<file path="src/rtl/riscv_constants.sv">
// ----------------------------------------------------------------------------
// riscv_constants.sv
// Purpose : RV32I opcode, funct3 and funct7 field values used by the
//           instruction encoder, plus the canonical NOP word.
// Ports   : none (macro definitions only).
// ----------------------------------------------------------------------------
`ifndef RISCV_CONSTANTS_SV
`define RISCV_CONSTANTS_SV

`define RV_OPC_OP      7'b0110011
`define RV_OPC_OP_IMM  7'b0010011
`define RV_OPC_LOAD    7'b0000011
`define RV_OPC_STORE   7'b0100011
`define RV_OPC_JAL     7'b1101111
`define RV_OPC_BRANCH  7'b1100011

`define RV_F3_ADD      3'b000
`define RV_F3_SLT      3'b010
`define RV_F3_ADDI     3'b000
`define RV_F3_LW       3'b010
`define RV_F3_SW       3'b010
`define RV_F3_BEQ      3'b000

`define RV_F7_BASE     7'b0000000

// addi x0, x0, 0
`define RV_NOP         32'h00000013

`endif

</file>
<file path="src/rtl/riscv_defs.sv">
// ----------------------------------------------------------------------------
// riscv_defs.sv
// Purpose : Shared type definitions for the RV32I encoder: the symbolic
//           request opcode (ENC_OP) and the encoder control states.
// Ports   : none (package).
// ----------------------------------------------------------------------------
package riscv_defs;

    // Symbolic op carried on req_op_i; value 7 is reserved as illegal so that
    // every 3-bit pattern maps onto a named member.
    typedef enum logic [2:0] {
        OP_ADD     = 3'd0,
        OP_SLT     = 3'd1,
        OP_ADDI    = 3'd2,
        OP_LW      = 3'd3,
        OP_SW      = 3'd4,
        OP_JAL     = 3'd5,
        OP_BEQ     = 3'd6,
        OP_ILLEGAL = 3'd7
    } ENC_OP;

    typedef enum logic [1:0] {
        ST_IDLE  = 2'd0,
        ST_RUN   = 2'd1,
        ST_DRAIN = 2'd2
    } ENC_STATE;

endpackage

</file>
<file path="src/rtl/riscv_inst_pack.sv">
// ----------------------------------------------------------------------------
// riscv_inst_pack.sv
// Purpose : Combinational RV32I field packer. Slices the immediate into the
//           R/I/S/B/J layouts and range-checks it. Any illegal op or
//           out-of-range immediate yields bad_o=1 and the NOP word.
// Ports   : op_i   symbolic op (ENC_OP)
//           rd_i, rs1_i, rs2_i  register numbers
//           imm_i  signed immediate (byte offset for JAL/BEQ)
//           word_o encoded instruction
//           bad_o  request could not be encoded
// ----------------------------------------------------------------------------
`ifndef RISCV_CONSTANTS_SV
`include "riscv_constants.sv"
`endif

module riscv_inst_pack
    import riscv_defs::*;
(
    input  ENC_OP       op_i,
    input  logic [4:0]  rd_i,
    input  logic [4:0]  rs1_i,
    input  logic [4:0]  rs2_i,
    input  logic [31:0] imm_i,
    output logic [31:0] word_o,
    output logic        bad_o
);

    logic fits_i;
    logic fits_b;
    logic fits_j;

    // A value fits in an N-bit signed field when every bit above the field's
    // sign bit equals that sign bit. Branch and jump offsets must also be even.
    assign fits_i = (imm_i[31:11] == {21{imm_i[11]}});
    assign fits_b = (imm_i[31:12] == {20{imm_i[12]}}) && !imm_i[0];
    assign fits_j = (imm_i[31:20] == {12{imm_i[20]}}) && !imm_i[0];

    always_comb begin
        word_o = `RV_NOP;
        bad_o  = 1'b0;
        case (op_i)
            OP_ADD:  word_o = {`RV_F7_BASE, rs2_i, rs1_i, `RV_F3_ADD, rd_i, `RV_OPC_OP};
            OP_SLT:  word_o = {`RV_F7_BASE, rs2_i, rs1_i, `RV_F3_SLT, rd_i, `RV_OPC_OP};
            OP_ADDI: begin
                if (fits_i) word_o = {imm_i[11:0], rs1_i, `RV_F3_ADDI, rd_i, `RV_OPC_OP_IMM};
                else        bad_o  = 1'b1;
            end
            OP_LW: begin
                if (fits_i) word_o = {imm_i[11:0], rs1_i, `RV_F3_LW, rd_i, `RV_OPC_LOAD};
                else        bad_o  = 1'b1;
            end
            OP_SW: begin
                if (fits_i) word_o = {imm_i[11:5], rs2_i, rs1_i, `RV_F3_SW, imm_i[4:0], `RV_OPC_STORE};
                else        bad_o  = 1'b1;
            end
            OP_JAL: begin
                if (fits_j) word_o = {imm_i[20], imm_i[10:1], imm_i[11], imm_i[19:12], rd_i, `RV_OPC_JAL};
                else        bad_o  = 1'b1;
            end
            OP_BEQ: begin
                if (fits_b) word_o = {imm_i[12], imm_i[10:5], rs2_i, rs1_i, `RV_F3_BEQ,
                                      imm_i[4:1], imm_i[11], `RV_OPC_BRANCH};
                else        bad_o  = 1'b1;
            end
            default: bad_o = 1'b1;
        endcase
    end

endmodule

</file>
<file path="src/rtl/riscv_inst_encoder.sv">
// ----------------------------------------------------------------------------
// riscv_inst_encoder.sv
// Purpose : Streaming RV32I encoder used by the program loader. Accepts
//           symbolic requests over valid/ready and writes the encoded words
//           to instruction memory at base, base+4, base+8, ...
// Ports   : clk, rst_n                 clock, async active-low reset
//           start_i, base_addr_i       begin a program (IDLE only), first address
//           req_valid_i/req_ready_o    request handshake
//           req_op_i, req_rd_i, req_rs1_i, req_rs2_i, req_imm_i, req_last_i
//           wr_valid_o/wr_ready_i      imem write handshake
//           wr_addr_o, wr_data_o       imem write address / encoded word
//           busy_o, done_o             not idle / one-cycle completion pulse
//           err_o, err_addr_o          sticky error flag / first bad word address
//           word_cnt_o                 requests accepted since start
// ----------------------------------------------------------------------------
module riscv_inst_encoder
    import riscv_defs::*;
#(
    parameter int ADDR_W = 32,
    parameter int CNT_W  = 16
)(
    input  logic              clk,
    input  logic              rst_n,
    input  logic              start_i,
    input  logic [ADDR_W-1:0] base_addr_i,
    input  logic              req_valid_i,
    output logic              req_ready_o,
    input  logic [2:0]        req_op_i,
    input  logic [4:0]        req_rd_i,
    input  logic [4:0]        req_rs1_i,
    input  logic [4:0]        req_rs2_i,
    input  logic [31:0]       req_imm_i,
    input  logic              req_last_i,
    output logic              wr_valid_o,
    input  logic              wr_ready_i,
    output logic [ADDR_W-1:0] wr_addr_o,
    output logic [31:0]       wr_data_o,
    output logic              busy_o,
    output logic              done_o,
    output logic              err_o,
    output logic [ADDR_W-1:0] err_addr_o,
    output logic [CNT_W-1:0]  word_cnt_o
);

    ENC_STATE          state_q,    state_d;
    logic [ADDR_W-1:0] base_q,     base_d;
    logic [CNT_W-1:0]  cnt_q,      cnt_d;
    logic              wr_valid_q, wr_valid_d;
    logic [ADDR_W-1:0] wr_addr_q,  wr_addr_d;
    logic [31:0]       wr_data_q,  wr_data_d;
    logic              err_q,      err_d;
    logic [ADDR_W-1:0] err_addr_q, err_addr_d;
    logic              done_q,     done_d;

    logic              req_ready;
    logic              accept;
    logic              out_free;
    logic [ADDR_W-1:0] next_addr;
    logic [31:0]       pack_word;
    logic              pack_bad;

    riscv_inst_pack u_pack (
        .op_i   (ENC_OP'(req_op_i)),
        .rd_i   (req_rd_i),
        .rs1_i  (req_rs1_i),
        .rs2_i  (req_rs2_i),
        .imm_i  (req_imm_i),
        .word_o (pack_word),
        .bad_o  (pack_bad)
    );

    // The single output register can take a new word when it is empty or is
    // being drained this cycle, so a steady stream has no bubbles.
    assign out_free  = !wr_valid_q || wr_ready_i;
    assign req_ready = (state_q == ST_RUN) && out_free;
    assign accept    = req_valid_i && req_ready;

    // Counter is zero-extended before the shift so both wraps are modular.
    assign next_addr = base_q + (ADDR_W'(cnt_q) << 2);

    always_comb begin
        state_d    = state_q;
        base_d     = base_q;
        cnt_d      = cnt_q;
        wr_valid_d = wr_valid_q;
        wr_addr_d  = wr_addr_q;
        wr_data_d  = wr_data_q;
        err_d      = err_q;
        err_addr_d = err_addr_q;
        done_d     = 1'b0;

        case (state_q)
            ST_IDLE: begin
                if (start_i) begin
                    state_d    = ST_RUN;
                    base_d     = base_addr_i;
                    cnt_d      = '0;
                    err_d      = 1'b0;
                    err_addr_d = '0;
                end
            end
            ST_RUN: begin
                if (accept && req_last_i) state_d = ST_DRAIN;
            end
            ST_DRAIN: begin
                if (out_free) begin
                    state_d = ST_IDLE;
                    done_d  = 1'b1;
                end
            end
            default: state_d = ST_IDLE;
        endcase

        if (wr_valid_q && wr_ready_i) wr_valid_d = 1'b0;

        // A bad request still occupies its slot (as a NOP) so later addresses
        // stay aligned with the request stream.
        if (accept) begin
            wr_valid_d = 1'b1;
            wr_addr_d  = next_addr;
            wr_data_d  = pack_word;
            cnt_d      = cnt_q + CNT_W'(1);
            if (pack_bad) begin
                err_d = 1'b1;
                if (!err_q) err_addr_d = next_addr;
            end
        end
    end

    always_ff @(posedge clk or negedge rst_n) begin
        if (!rst_n) begin
            state_q    <= ST_IDLE;
            base_q     <= '0;
            cnt_q      <= '0;
            wr_valid_q <= 1'b0;
            wr_addr_q  <= '0;
            wr_data_q  <= '0;
            err_q      <= 1'b0;
            err_addr_q <= '0;
            done_q     <= 1'b0;
        end else begin
            state_q    <= state_d;
            base_q     <= base_d;
            cnt_q      <= cnt_d;
            wr_valid_q <= wr_valid_d;
            wr_addr_q  <= wr_addr_d;
            wr_data_q  <= wr_data_d;
            err_q      <= err_d;
            err_addr_q <= err_addr_d;
            done_q     <= done_d;
        end
    end

    assign req_ready_o = req_ready;
    assign wr_valid_o  = wr_valid_q;
    assign wr_addr_o   = wr_addr_q;
    assign wr_data_o   = wr_data_q;
    assign busy_o      = (state_q != ST_IDLE);
    assign done_o      = done_q;
    assign err_o       = err_q;
    assign err_addr_o  = err_addr_q;
    assign word_cnt_o  = cnt_q;

endmodule

</file>
<file path="config.mk">
export PLATFORM = ihp-sg13g2
export DESIGN_NAME = riscv_inst_encoder
export DESIGN_NICKNAME = d
export VERILOG_FILES = /design/src/rtl/riscv_defs.sv /design/src/rtl/riscv_inst_pack.sv /design/src/rtl/riscv_inst_encoder.sv
export VERILOG_INCLUDE_DIRS = /design/src /design/src/rtl
export SDC_FILE = /design/constraint.sdc
export NUM_CORES = 1
export LEC_CHECK = 0
export BUFFER_PORTS_ARGS = -buffer_cell sg13g2_buf_1
export CAP_MARGIN = 20
export CORE_AREA = 22 22 286 184
export DETAILED_ROUTE_END_ITERATION = 8
export DIE_AREA = 0 0 308 206
export SLEW_MARGIN = 20
export SYNTH_ARGS = -nofsm -noshare
export SYNTH_HDL_FRONTEND = slang
export SYNTH_SLANG_ARGS = --single-unit
</file>
<file path="constraint.sdc">
create_clock -name clk -period 1.77 [get_ports clk]
set_input_delay 0.354 -clock clk [delete_from_list [all_inputs] [get_ports clk]]
set_output_delay 0.354 -clock clk [all_outputs]
set_load 0.02 [all_outputs]
</file>
==> out/metrics.yaml <==
status:
  status: "complete, but fails checks"
  violations: "max-fanout violations, negative setup slack"
worst_setup_path:
  crit_top_cell: "o21ai_1"
  critPathArrivalTime_ns: 2.10
  critical_path.max_fanout: 5
  cp_num_cells: 13
  cp_top_family: "compound AO/OA/AOI/OAI gates"
  cpPeakStageDelay_ns: 0.25
  reg2reg_from: "word_cnt_o[2]"
  cp-end-kind: "register"
  startpoint_type: "register"
  worstPathCellList: "nand2_1 > o21ai_1 > buf_1 > nand2b_2 > a221oi_1 > buf_2 > a22oi_1 > o21ai_1 > buf_4 > buf_8 > nand4_1 > xor2_1 > o21ai_1"
  worstPathRequired_ns: 2.01
  timing.rr.end: "wr_addr_o[24]"
  r2r_slack_ns: -0.09
  slowest_stage: "dfrbpq_1"
  critPathKind: "reg -> reg"
  path_buf_inv: 4
  r2r_cells: 13
place:
  placed_area_um2: 16400
  hpwl_mm: 28.6
  io_buffers: 204
  place.gp.congestion: 0.576
job:
  cap_violations: 0
power_and_ir_drop:
  power.share.clock: 0.270
  p_per_area_nw_per_um2: 793
  ir_worst_vdd_v: 0.0110
  internal_power_mw: 10.5
  leakage_nw: 1570
  seq_power_share: 0.462
  p_sw_mw: 4.14
  power_frac_comb: 0.268
  netSwitchingFraction: 0.284
synth:
  synth_seq_cells: 147
  seq_area_frac_synth: 0.513
  syn_area_per_cell_um2: 16.8
  synth_nets: 924
  synthCells: 836
  yosysWarnings: 1
  ys_types: 35
  syn_area_um2: 14000
grt:
  top_usage_layer: "Metal2"
  use_metal3: 0.132
  grt.overflow.total: 0
  grt.metal2_usage: 0.170
  grt_util_all_layers: 0.0748
  gr-usage-metal4: 0.000274
  grt_antenna_before_repair: 0
  grt_max_degree: 17
  grt_pass1_wl_mm: 54.4
  grt_pass1_vias: 7804
detailed_routing:
  drt_pass1_iterations: 4
  wire_per_inst_um: 28.7
  drc: 0
  drt_wl_total_mm: 36.2
  viasPerCell: 5.84
  drtIter0Drc: 334
  vias: 7358
  antenna_left: 0
clock_tree:
  clk_latency_ns: 0.38
  cts_root_buf: "buf_8"
  tritoncts.num_buffers: 49
  cts.sinks: 147
  cts_buffer_depth: 3
  cts_tree: "built"
  clk_pin_slew_worst_paths_ns: 0.02
  htreeDepth: 5
  cts_hold_buf: 0
finish:
  drive_above_1_share: 0.0905
  multi_input_area_um2: 6040
  syn2layout_area_growth_pct: 31.2
  diodes: 0
  ff_latch_area_um2: 7210
  fin_area_um2: 18400
  fillers: 2554
  nets: 1337
timing:
  fin_worst_skew_ns: 0.00918
  finalCritPeriodShare: 1.05
  worst_pin_slew_ns: 0.290
  relSlewSlack: 0.885
  rsz0062_at_grt: "yes"
  final-hold-violation-count: 0
  finalSetupViolations: 29
  hold_slack_ns: 0.149
  fmax_mhz: 538
  report.final.slew_viol_count: 0
  fin_ws_ns: -0.0884
  period_needed_ns: 1.86
  drv_fanout: 1
worst_hold_path:
  min_from: "req_imm_i[6]"
  hold_depth: 3
  hold-path-endpoint: "wr_data_o[26]"
  min_path_type: "in -> reg"
die:
  die_x_um: 308
  io_pins: 205
  die-area_um2: 63400
  tap_cells: 0
  die_y_um: 206
  core_um2: 41800
  start_util: 0.335
  row_count: 42
repair_timing:
action                                  4_1_cts  5_1_grt
pin swaps                                     2       31
endpoints found under the setup margin       29       49
gates resized for setup                       8       25
setup buffers                                15       30
cell type report:
| class | instances | share of cell area |
|---|---|---|
| clock buffers | 49 | 0.0817 |
| inverters | 22 | 0.00650 |
| flip-flops and latches | 147 | 0.391 |
| multi-input cells | 590 | 0.328 |
| repair buffers | 439 | 0.188 |
| clock inverters | 13 | 0.00384 |
metrics by stage:
stage	instances	worst slack [ns]	setup TNS, ns	util	power (mW)
after floorplan	836	0.0163	0	-	9.12
after global placement	1163	-0.0874	-2.22	0.393	10.5
after detailed placement	1165	-0.502	-8.51	0.393	10.6
after CTS	1242	0.000973	0	0.434	14.6
after global routing	1260	-0.180	-4.42	0.440	15.4
final	1260	-0.0884	-1.43	0.440	14.6
layer usage:
metal	part of all wire	wire length, µm
Metal3	0.49	17600
Metal5	0	0
Metal4	0.018	638
Metal2	0.50	18000
Yosys cell counts, drive strengths merged:
| master | count | share of area |
|---|---|---|
| nor3 | 16 | 0.010 |
| and2 | 12 | 0.0078 |
| a21oi | 26 | 0.017 |
| and4 | 5 | 0.0052 |
| nor2b | 9 | 0.0058 |
| or3 | 4 | 0.0036 |
| dfrbpq | 147 | 0.51 |
| or2 | 13 | 0.0085 |
| xnor2 | 25 | 0.026 |
| o21ai | 121 | 0.078 |
| a21o | 16 | 0.014 |
| a221oi | 10 | 0.010 |
| nand2b | 10 | 0.0069 |
| and3 | 3 | 0.0027 |
| xor2 | 15 | 0.016 |
| a22oi | 15 | 0.012 |
| nand3b | 8 | 0.0072 |
| nand3 | 83 | 0.054 |
| nand2 | 107 | 0.055 |
| mux2 | 36 | 0.047 |
| nand4 | 12 | 0.0093 |
| or4 | 5 | 0.0052 |
| nor4 | 8 | 0.0070 |
| inv | 22 | 0.0085 |
| buf | 77 | 0.054 |
| nor2 | 31 | 0.016 |
flip-flops by register name, summed over array words and instances, names as in the netlist:
name and count:
done_o 1, base_q 32, wr_valid_o 1, err_addr_o 32, state_q 2, word_cnt_o 16, wr_addr_o 32, wr_data_o 30
err_o 1
worst register-to-register path, stage by stage, from the launching register on:
cell	delay, ns
dfrbpq_1	0.25
nand2_1	0.12
o21ai_1	0.08
buf_1	0.11
nand2b_2	0.05
a221oi_1	0.14
buf_2	0.12
a22oi_1	0.12
o21ai_1	0.13
buf_4	0.14
buf_8	0.08
nand4_1	0.13
xor2_1	0.15
o21ai_1	0.10
layout by cell type (no fill, tap or decap), types with 9 or more instances in the layout:
| cell | synthesis | final |
|---|---|---|
| a21o_1 | 16 | 16 |
| a21oi_1 | 25 | 24 |
| a221oi_1 | 10 | 10 |
| a22oi_1 | 15 | 15 |
| and2_1 | 12 | 12 |
| buf_1 | 48 | 395 |
| buf_16 | 1 | 16 |
| buf_2 | 15 | 25 |
| buf_8 | 4 | 44 |
| dfrbpq_1 | 147 | 144 |
| inv_1 | 22 | 35 |
| mux2_1 | 36 | 36 |
| nand2_1 | 107 | 105 |
| nand2b_1 | 9 | 9 |
| nand3_1 | 83 | 83 |
| nand4_1 | 12 | 12 |
| nor2_1 | 30 | 28 |
| nor2b_1 | 9 | 9 |
| nor3_1 | 16 | 14 |
| o21ai_1 | 121 | 121 |
| or2_1 | 12 | 12 |
| xnor2_1 | 25 | 25 |
| xor2_1 | 15 | 15 |
how the worst max path moves through the flow:
| stage | from | to | slack, ns |
|---|---|---|---|
| after floorplan | word_cnt_o[0] | wr_addr_o[28] | 0.02 |
| after global placement | word_cnt_o[7] | wr_addr_o[29] | -0.09 |
| after detailed placement | req_imm_i[30] | err_addr_o[25] | -0.50 |
| after CTS | req_imm_i[12] | err_addr_o[25] | 0.001 |
| after global routing | word_cnt_o[2] | wr_addr_o[25] | -0.18 |
| final | word_cnt_o[2] | wr_addr_o[24] | -0.09 |
kinds of logic (layout without fill, tap and decap cells):
logic type | after synthesis | after routing | synth area share
simple gates | 326 | 326 | 0.205
buf+inv | 99 | 523 | 0.0623
compound gates | 188 | 188 | 0.132
xor+xnor | 40 | 40 | 0.0414
flops | 147 | 147 | 0.513
mux | 36 | 36 | 0.0465
power by group through the flow:
| stage | clock, mW | sequential, mW | combinational (mW) |
|---|---|---|---|
| 2_1_floorplan | 0 | 7.06 | 2.06 |
| 3_3_place_gp | 0 | 6.77 | 3.73 |
| 3_5_place_dp | 0 | 6.78 | 3.78 |
| 4_1_cts | 3.97 | 6.75 | 3.87 |
| 5_1_grt | 4.15 | 6.86 | 4.35 |
| 6_report | 3.94 | 6.74 | 3.92 |
(Power assumes the default switching activity.)
